## src/rtl/corr_window_engine.sv

```systemverilog
// Template/frame window correlator: streams one pixel pair per cycle, returns a 32-bit score per window.
// Optional build macro CORR_SAD_EN switches the score from sum of products to inverted sum of absolute differences.
module corr_window_engine #(
    parameter int H_RES   = 640,
    parameter int V_RES   = 480,
    parameter int TPL_W   = 16,
    parameter int TPL_H   = 16,
    parameter int PIX_W   = 8,
    parameter int FADDR_W = 19,
    parameter int TADDR_W = 8
) (
    input  logic               iCLK,
    input  logic               iRST,
    input  logic               iStart,
    input  logic [12:0]        iX,
    input  logic [12:0]        iY,
    output logic [FADDR_W-1:0] oFrameAddr,
    input  logic [PIX_W-1:0]   iFramePix,
    output logic [TADDR_W-1:0] oTplAddr,
    input  logic [PIX_W-1:0]   iTplPix,
    output logic [31:0]        oCorr,
    output logic               oCorrFinished,
    output logic               oBusy
);

    localparam int          STAGES    = 2;
    localparam logic [31:0] LAST_ADDR = 32'(H_RES * V_RES - 1);
    localparam logic [31:0] ROW_STEP  = 32'(H_RES - (TPL_W - 1));

    typedef enum logic [1:0] {IDLE, RUN, DRAIN, DONE} state_t;

    state_t            state;
    logic [15:0]       txCnt, tyCnt;
    logic [31:0]       curX, curY, rawAddr;
    logic [1:0]        drainCnt;
    logic [STAGES:0]   vldPipe;
    logic [2*PIX_W-1:0] prod;
    logic [31:0]       acc;

    logic              lastPair, txWrap, nxtIn, vldNext;
    logic [31:0]       nxtX, nxtY, nxtRaw;
    logic [PIX_W-1:0]  absDiff;

    // Next coordinate: the start point while idle, otherwise one incremental step.
    always_comb begin
        txWrap   = (txCnt == 16'(TPL_W - 1));
        lastPair = txWrap && (tyCnt == 16'(TPL_H - 1));
        nxtX     = curX;
        nxtY     = curY;
        nxtRaw   = rawAddr;
        if (state == IDLE) begin
            nxtX   = 32'(iX);
            nxtY   = 32'(iY);
            nxtRaw = 32'(iY) * 32'(H_RES) + 32'(iX);
        end else if (txWrap) begin
            nxtX   = curX - 32'(TPL_W - 1);
            nxtY   = curY + 32'd1;
            nxtRaw = rawAddr + ROW_STEP;
        end else begin
            nxtX   = curX + 32'd1;
            nxtRaw = rawAddr + 32'd1;
        end
        nxtIn   = (nxtX < 32'(H_RES)) && (nxtY < 32'(V_RES));
        vldNext = 1'b0;
        if ((state == IDLE && iStart) || (state == RUN && !lastPair))
            vldNext = nxtIn;
        absDiff = (iFramePix > iTplPix) ? iFramePix - iTplPix : iTplPix - iFramePix;
    end

    // Valid bits follow each pair; an out-of-frame pair contributes nothing.
    always_ff @(posedge iCLK) begin
        if (iRST) begin
            vldPipe <= '0;
            prod    <= '0;
            acc     <= '0;
        end else begin
            vldPipe <= {vldPipe[STAGES-1:0], vldNext};
            if (vldPipe[1]) begin
`ifdef CORR_SAD_EN
                prod <= {{PIX_W{1'b0}}, absDiff};
`else
                prod <= iFramePix * iTplPix;
`endif
            end else begin
                prod <= '0;
            end
            if (state == IDLE && iStart)
                acc <= '0;
            else if (vldPipe[2])
                acc <= acc + 32'(prod);
        end
    end

    always_ff @(posedge iCLK) begin
        if (iRST) begin
            state         <= IDLE;
            txCnt         <= '0;
            tyCnt         <= '0;
            curX          <= '0;
            curY          <= '0;
            rawAddr       <= '0;
            drainCnt      <= '0;
            oFrameAddr    <= '0;
            oTplAddr      <= '0;
            oCorr         <= '0;
            oCorrFinished <= 1'b0;
        end else begin
            oCorrFinished <= 1'b0;
            case (state)
                IDLE: if (iStart) begin
                    curX       <= nxtX;
                    curY       <= nxtY;
                    rawAddr    <= nxtRaw;
                    txCnt      <= '0;
                    tyCnt      <= '0;
                    oFrameAddr <= FADDR_W'(nxtIn ? nxtRaw : LAST_ADDR);
                    oTplAddr   <= '0;
                    state      <= RUN;
                end
                RUN: if (lastPair) begin
                    drainCnt <= '0;
                    state    <= DRAIN;
                end else begin
                    curX       <= nxtX;
                    curY       <= nxtY;
                    rawAddr    <= nxtRaw;
                    oFrameAddr <= FADDR_W'(nxtIn ? nxtRaw : LAST_ADDR);
                    oTplAddr   <= oTplAddr + TADDR_W'(1);
                    if (txWrap) begin
                        txCnt <= '0;
                        tyCnt <= tyCnt + 16'd1;
                    end else begin
                        txCnt <= txCnt + 16'd1;
                    end
                end
                DRAIN: if (drainCnt == 2'd2) begin
`ifdef CORR_SAD_EN
                    oCorr <= 32'hFFFF_FFFF - acc;
`else
                    oCorr <= acc;
`endif
                    oCorrFinished <= 1'b1;
                    state         <= DONE;
                end else begin
                    drainCnt <= drainCnt + 2'd1;
                end
                DONE: state <= IDLE;
                default: state <= IDLE;
            endcase
        end
    end

    assign oBusy = (state != IDLE);

endmodule

```

## config.mk

```make
export PLATFORM = ihp-sg13g2
export DESIGN_NAME = corr_window_engine
export DESIGN_NICKNAME = d
export VERILOG_FILES = /design/src/rtl/corr_window_engine.sv
export SDC_FILE = /design/constraint.sdc
export NUM_CORES = 1
export LEC_CHECK = 0
export ABC_CLOCK_PERIOD_IN_PS = 3550
export BUFFER_PORTS_ARGS = -buffer_cell sg13g2_buf_2
export CELL_PAD_IN_SITES_DETAIL_PLACEMENT = 0
export CELL_PAD_IN_SITES_GLOBAL_PLACEMENT = 1
export CORE_MARGIN = 35
export CORE_UTILIZATION = 41
export DETAILED_ROUTE_END_ITERATION = 16
export PLACE_DENSITY_LB_ADDON = 0.1
export SLEW_MARGIN = 15
export SYNTH_ARGS = -nofsm -noshare
export SYNTH_HDL_FRONTEND = slang
export SYNTH_SLANG_ARGS = --single-unit
```

## constraint.sdc

```tcl
create_clock -name iCLK -period 3.55 [get_ports iCLK]
set_input_delay 0.1775 -clock iCLK [delete_from_list [all_inputs] [get_ports iCLK]]
set_output_delay 0.1775 -clock iCLK [all_outputs]
set_load 0.02 [all_outputs]
```

Word level (Yosys, flattened, before mapping)
Index checks and enable logic that the tools add are counted.
Widths: inputs -> output; s select.
- add/subtract/negate cells: 11
- multipliers: 2
- div/mod/pow operators: 0
- order comparisons: 2
- equal/unequal tests: 12
- shifts and indexed selects: 0
- mux-type cells: 37
- bitwise operators: 3
- reduce and logical (&&, ||, !) cells: 19
- operators by type and width (kind ; number):
    $mux 32 ; 12
    $pmux 32 s2 ; 3
    $add 32x1->32 const B ; 3
    $mux 16 ; 5
    $pmux 16 s2 ; 2
    $mux 19 ; 3
    $pmux 19 s2 ; 1
    $add 16x1->16 const B ; 2
    $add 32x10->32 const B ; 1
    $add 32x16->32 ; 1
    $eq 16x4->1 const B ; 2
    $lt 32x10->1 const B ; 1
    $lt 32x9->1 const B ; 1
    $sub 32x4->32 const B ; 1
    $add 23x13->24 ; 1
    $mul 13x3->16 const B ; 1
    $mul 8x8->16 ; 1
    $mux 8 ; 2
    $pmux 8 s2 ; 1
    $ne 2x2->1 const B ; 6
    $mux 2 ; 5
    $reduce_and 3->1 ; 3
    $add 8x1->8 const B ; 1
    $pmux 2 s4 ; 1
    14 further kinds ; 26
- bits in registers: 243
- latch bits: 0
- bits in writable memories: 0
- ROM bits: 0
- input port bits: 45
- output and inout port bits: 61
- logic and storage cells: 101
- memories: 0

Depth between registers and ports, before layout
Gate-level depths: netlist of the first run.
- depth after elaboration: 8
- gate-level depth with buffers: 22
- gate-level depth less buffers: 15

Least setup slack after synthesis of the first run
OpenSTA, ideal clock, no wires.
- path kind: register -> register
- from: reg txCnt[1]
- to: reg oFrameAddr[12]
- setup time: 0.126 ns
- data arrival time: 2.331 ns
- required time: 3.424 ns
- slack: 1.093 ns
- stages on the path, launching flop included: 21
- buffers on the path: 5
- period minus slack after synthesis: 2.457 ns
- path through: dfrbpq_1 buf_2 and4_1 buf_2 nand4_1 buf_1 nor3_1 nand4_1 buf_1 nor3_1 xor2_1 a21oi_1 nand4_1 nor4_1 nand3_1 nor4_1 o21ai_1 a21oi_2 buf_4 nand3_1 a21oi_1
- longest elaborated chain between the ends: 8
- elaborated cells between the ends (all ways): 17
- classes of those cells: order compare: 2; eq/ne: 2; mux: 10; reduce/logical: 3
- RTL lines (item ; line ; RTL):
    from (decl) ; 33 ; logic [15:0] txCnt, tyCnt;
    from (signal assigned) ; 133 ; txCnt <= txCnt + 16'd1;
    $eq 16x4->1 (*) ; 46 ; txWrap = (txCnt == 16'(TPL_W - 1));
    $mux 32 ; 55 ; end else if (txWrap) begin
    $mux 32 ; 51 ; if (state == IDLE) begin
    $lt 32x10->1 / $lt 32x9->1 (equally long branches) ; 63 ; nxtIn = (nxtX < 32'(H_RES)) && (nxtY < 32'(V_RES));
    $logic_and 1x1->1 ; 63 ;
    $mux 19 ; 116, 127 ;
    $mux 19 (on tied branches) ; 120, 110 ;
    $pmux 19 s2 ; 109 ; case (state)
    to (signal assigned) ; 116 ; oFrameAddr <= FADDR_W'(nxtIn ? nxtRaw : LAST_ADDR);
    to (signal assigned) ; 127 ; oFrameAddr <= FADDR_W'(nxtIn ? nxtRaw : LAST_ADDR);
    to (decl) ; 17 ; output logic [FADDR_W-1:0] oFrameAddr,
Mark *: on every way between the ends. The rest lies on a longest branch, timed or not. The select of a mux whose other input is x is not followed.
A chain may end at the register's enable or synchronous reset.

Worst setup path in the final report of the first run
- from: reg txCnt[12]
- to: reg oFrameAddr[14]
The elaborated chain is that of the path after synthesis.

==> metrics.yaml, run 1 <==
final_layout:
  fin_cells: 2590
  fin_nets: 2633
  n_antenna_cell: 0
  area_growth_pct: 8.98
  drive_above_1_share_pct: 6.64
worst_setup_path:
  worst_path_most_repeated_cell: "buf_1"
  critPathKind: "register to register"
  arrival_ns: 3.41
  end_kind: "register"
  cp_max_fo: 8
  startpoint_type: "register"
  critPathRequiredTime_ns: 3.73
  crit_family: "simple AND/OR/NAND/NOR gates"
  crit_buf_inv: 4
  crit_slowest_cell: "nor4_2"
  cp_slowest_stage_delay_ns: 0.23
  cp_cell_sequence: "nor4_2 -> nand4_1 -> buf_2 -> buf_1 -> buf_1 -> mux2_1 -> a21oi_1 -> o21ai_1 -> nand2_2 -> nor4_2 -> and2_1 -> o21ai_1 -> nor2b_1 -> nor4_1 -> nand2_1 -> a21oi_2 -> buf_1 -> nand3_1 -> a21oi_1"
die:
  dieArea_sq_um: 120000
  core_area_sq_um: 75200
  die_h_um: 347
  dieWidth_um: 347
  fp-row-count: 72
  tap_cells: 0
  io-pin-count: 106
  initial_utilization_pct: 41.7
clocking:
  ctsHtreeMaxLevel: 3
  cts_tree: "done"
  ctsHoldBuffers: 0
  cts_root_buf: "buf_8"
  clock_path_buffers: 3
  cts_buffers: 38
  cts.sinks: 230
  clk-insertion-delay-late_ns: 0.31
  clkTransAtPathRegs_ns: 0.03
routing:
  ant_nets: 0
  top_layer_used: "Metal4"
  drtIter0Drc: 574
  firstDrtPassIters: 4
  drc: 0
  routedWlPerCell_um: 24.0
  route.metal3.wl_mm: 31.1
  via_count: 14900
  wirelength_mm: 62.3
  wl_metal4_um: 730
  avgViaCountPerCell: 5.77
  route.layer.metal2.wl_mm: 30.4
sta:
  drv_fanout: 0
  fin_crit_ns: 3.23
  max_slew_margin_pct: 78.3
  clock.fmax_ghz: 0.309
  finalSetupViolCount: 0
  drv_slew: 0
  worst_slew_pin_slew_ns: 0.545
  hold_viol_final: 0
  finalCritPeriodShare_pct: 91.1
  clock-skew-final_ns: 0.0168
  postLayoutSetupSlackWorst_ns: 0.317
power_and_ir_drop:
  p_per_area_nw_per_um2: 205
  peakVddDrop_mv: 5.00
  power_leakage_uw: 2.68
grt:
  antenna_found_initial: 0
  grt_first_pass_wirelength_mm: 98.2
  grt_max_degree: 9
  grt_pass1_vias: 15500
  grtUsageTotal_pct: 6.60
  grt_overflow: 0
hold_path:
  hold_class: "input port to register"
synth:
  postSynthCellCount: 2372
  ys_ff_latch: 230
  yosys.area.top_type: "dfrbpq_1"
  synth_top_area_share_pct: 35.9
  synth_commonest_cells: "306 x nand2_1, 270 x nor2_1, 252 x buf_1, 230 x dfrbpq_1, 183 x o21ai_1"
  synth-warning-count: 1
  yosysMostFrequentCell: "nand2_1"
  syn_avg_cell_area_sq_um: 13.2
  synthTopCellsByArea: "dfrbpq_1 36%, nand2_1 7.1%, xnor2_1 6.9%, nor2_1 6.2%, buf_1 5.8%"
  yosysUniqueCellTypes: 38
  syn_area_sq_um: 31400
  yosysSeqAreaShare_pct: 35.9
  synth_flop_cell: "dfrbpq_1"
placement:
  io_buffers: 105
  dpl_worst_slack_ns: 0.241
  gp_congestion: 0.512
  dp_hpwl_mm: 49.9
  dp_cells: 2547
run:
  maxCapViolations: 0
outcome:
  run_status: "completed"
## final timing paths
| path | startpoint | end | slack, ns | cells after the start |
|---|---|---|---|---|
| max | txCnt[12]$_SDFFE_PP0P_ | oFrameAddr[14]$_SDFFE_PP0P_ | 0.32 | 19 |
| min | iX[4] | curX[4]$_SDFFE_PP0P_ | 0.15 | 3 |
| min reg2reg | oCorr[30]$_SDFFE_PP0P_ | oCorr[30]$_SDFFE_PP0P_ | 0.29 | 2 |
| max reg2reg | txCnt[12]$_SDFFE_PP0P_ | oFrameAddr[14]$_SDFFE_PP0P_ | 0.32 | 19 |
## cell usage in the layout (no fill, tap or decap), drive strengths merged, types with 68 or more instances in the layout
cell and count:
dfrbpq 230, xnor2 149, nand3 81, a21oi 174, nor3 79, xor2 88, nand2 312, buf 299
tiehi 230, o21ai 183, inv 81, and2 68, nor2 270
## through the flow
step | total power [uW] | util, % | hold slack (ns) | TNS (ns) | cell area (sq um)
after global routing | 7300 | 45.5 | 0.124 | -0.00873 | 34200
after global placement | 4720 | 43.3 | 0.283 | 0 | 32500
after detailed placement | 4730 | 43.3 | 0.290 | 0 | 32500
after CTS | 7060 | 45.5 | 0.110 | 0 | 34200
final | 7010 | 45.5 | 0.152 | 0 | 34200
after floorplan | 4540 | - | 0.246 | 0 | 33100
## state kept, by name (all words and copies together) (netlist names), 19 cells and up
name,cells
curX,32
oCorr,32
acc,32
curY,32
rawAddr,19
oFrameAddr,19
## metal layers
metal	global-route usage, %	vias up
Metal3	12.3	113
Metal4	0.0861	0
Metal5	0	-
Metal2	14.2	6641
Metal1	-	8183
## worst min-delay path: cells and delay by family
family,cells,cell delay (ns)
buffers and inverters,1,0.07
AO/OA/AOI/OAI,2,0.16
## where the power goes
| part | internal, uW | total, uW | switching (uW) |
|---|---|---|---|
| Sequential | 3600 | 3640 | 45.1 |
| Combinational | 400 | 1060 | 659 |
| Clock | 1490 | 2300 | 807 |
## cell families after synthesis
family                    Yosys count  share of synthesized area, %
xor gates and xnor gates          237                          11.0
DFF                               230                          35.9
buffers and inverters             391                          9.62
muxes                               8                         0.462
other                               1                        0.0231
AOI/OAI and AO/OA                 482                          15.3
and+or+nand+nor                  1023                          27.7
## layout make-up
cell class	count	area, sq um
Sequential cell	230	11300
Timing Repair Buffer	258	2070
Inverter	80	435
Clock buffer	41	1660
Tie cell	230	1670
Fill cell	4720	41000
Multi-Input combinational cell	1750	17100
Clock inverter	1	7.26
## repair_timing
action / 4_1_cts / 5_1_grt
setup buffers: 0 / 1
gates resized for setup: 0 / 1
endpoints found under the setup margin: 0 / 15
(Power assumes the default switching activity.)
==> run 2: changes to the inputs <==
--- a/config.mk
+++ b/config.mk
@@ -11,6 +11,7 @@
 export CELL_PAD_IN_SITES_GLOBAL_PLACEMENT = 1
 export CORE_MARGIN = 35
 export CORE_UTILIZATION = 41
+export CTS_CLUSTER_SIZE = 5
 export DETAILED_ROUTE_END_ITERATION = 16
 export PLACE_DENSITY_LB_ADDON = 0.1
 export SLEW_MARGIN = 15
==> constraint.sdc (replaced) <==
create_clock -name iCLK -period 3.55 [get_ports iCLK]
set_input_delay 0.1775 -clock iCLK [delete_from_list [all_inputs] [get_ports iCLK]]
set_output_delay 0.1775 -clock iCLK [all_outputs]
set_load 0.005 [all_outputs]
==> metrics.yaml, run 2 (synthesis results as in run 1) <==
power_and_ir_drop:
  peakVddDrop_mv: 11.4
  clkPwrFrac_pct: 39.5
  power_leakage_uw: 2.65
  p_sw_uw: 1620
  swShare_pct: 20.9
  pwr-share-comb_pct: 13.5
  intPower_uw: 6140
  p_per_area_nw_per_um2: 222
  share_seq_of_total_power_pct: 47.0
worst_setup_path:
  critPathKind: "register to register"
  startpoint_type: "register"
  arrival_ns: 3.43
  critPathRequiredTime_ns: 3.75
  r2r_setup_slack_ns: 0.32
  cp_max_fo: 7
  end_kind: "register"
sta:
  worst_slew_pin_slew_ns: 0.525
  hold_viol_final: 0
  finalCritPeriodShare_pct: 90.9
  fin_crit_ns: 3.23
  finalSetupViolCount: 0
  drv_slew: 0
  drv_fanout: 0
  clock-skew-final_ns: 0.0142
  clock.fmax_ghz: 0.310
  whs_ns: 0.127
  max_slew_margin_pct: 79.1
clocking:
  clock_path_buffers: 3
  cts_root_buf: "buf_8"
  cts_tree: "done"
  ctsHtreeMaxLevel: 3
  ctsHoldBuffers: 0
  cts.sinks: 230
  cts_buffers: 55
  clk-insertion-delay-late_ns: 0.34
  clkTransAtPathRegs_ns: 0.02
die:
  dieWidth_um: 347
  tap_cells: 0
  io-pin-count: 106
  fp-row-count: 72
  dieArea_sq_um: 120000
  initial_utilization_pct: 41.7
  core_area_sq_um: 75200
  die_h_um: 347
final_layout:
  fin_nets: 2650
  drive_above_1_share_pct: 7.18
  area_growth_pct: 11.3
  fin_area_sq_um: 35000
  n_antenna_cell: 0
  fin_cells: 2605
  mostFrequentLayoutCells: "306 x nand2_1, 270 x nor2_1, 230 x dfrbpq_1, 230 x tiehi, 183 x o21ai_1"
  final_common_cell: "nand2_1"
placement:
  place_area_sq_um: 32500
  io_buffers: 105
  gp_congestion: 0.512
  dp_cells: 2547
  dp_hpwl_mm: 49.9
outcome:
  run_status: "completed"
routing:
  firstDrtPassIters: 4
  avgViaCountPerCell: 5.75
  wirelength_mm: 62.6
  drc: 0
  via_count: 15000
  route.metal3.wl_mm: 31.2
  route.layer.metal2.wl_mm: 30.6
  drtIter0Drc: 550
  wl_metal4_um: 826
  routedWlPerCell_um: 24.0
  ant_nets: 0
grt:
  antenna_found_initial: 0
  grt_pass1_vias: 15600
  grt_first_pass_wirelength_mm: 98.6
  grt_overflow: 0
  grtUsageTotal_pct: 6.65
  grt_max_degree: 9
run:
  maxCapViolations: 0
hold_path:
  hold_class: "input port to register"
run 2: metrics by stage:
step           setup WS, ns  utilization (%)  setup TNS (ns)  total power [uW]
2_1_floorplan          1.09                -               0              4530
3_3_place_gp          0.331             43.3               0              4710
3_5_place_dp          0.241             43.3               0              4720
4_1_cts               0.214             46.4               0              7820
5_1_grt            -0.00617             46.4        -0.00617              8060
6_report              0.324             46.4               0              7760
run 2: timing repair:
item	4_1_cts	5_1_grt
setup endpoints to repair	0	15
gates resized for setup	0	1
setup buffers	0	1
run 2: per-layer routing:
| metal | track usage (%) | up-vias | part of all wire, % |
|---|---|---|---|
| Metal1 | - | 8222 | - |
| Metal4 | 0.0861 | 2 | 1.3 |
| Metal5 | 0 | - | 0.056 |
| Metal2 | 14.2 | 6664 | 49 |
| Metal3 | 12.4 | 96 | 50 |
run 2: power by group through the flow:
stage          registers (uW)  clock network (uW)  logic, uW
2_1_floorplan            3640                   0        883
3_3_place_gp             3670                   0       1040
4_1_cts                  3650                3120       1050
5_1_grt                  3650                3230       1180
3_5_place_dp             3670                   0       1050
6_report                 3650                3060       1050
run 2: worst paths after layout:
check	startpoint	depth (start not counted)	endpoint
max reg2reg	txCnt[12]$_SDFFE_PP0P_	16	oFrameAddr[17]$_SDFFE_PP0P_
min	iX[4]	3	curX[4]$_SDFFE_PP0P_
min reg2reg	oCorr[30]$_SDFFE_PP0P_	2	oCorr[30]$_SDFFE_PP0P_
max	txCnt[12]$_SDFFE_PP0P_	16	oFrameAddr[17]$_SDFFE_PP0P_
run 2: area by class of cell:
type                    instances  area (sq um)
fillers                      4680         40300
inverters                      80           435
multi-input cells            1750         17100
flip-flops and latches        230         11300
tie cells                     230          1670
repair buffers                258          2070
clock buffers                  57          2390
run 2: critical path, cell delays in order (launching register included):
cell,delay (ns)
dfrbpq_1,0.21
nor4_2,0.23
nand4_1,0.37
nor3_2,0.25
nand4_1,0.27
nor3_1,0.26
xor2_1,0.11
a21oi_1,0.10
nand4_1,0.17
nor4_1,0.21
nand3_1,0.12
nor4_1,0.14
o21ai_1,0.09
a21oi_2,0.18
buf_1,0.20
nand3_1,0.11
a21oi_1,0.09
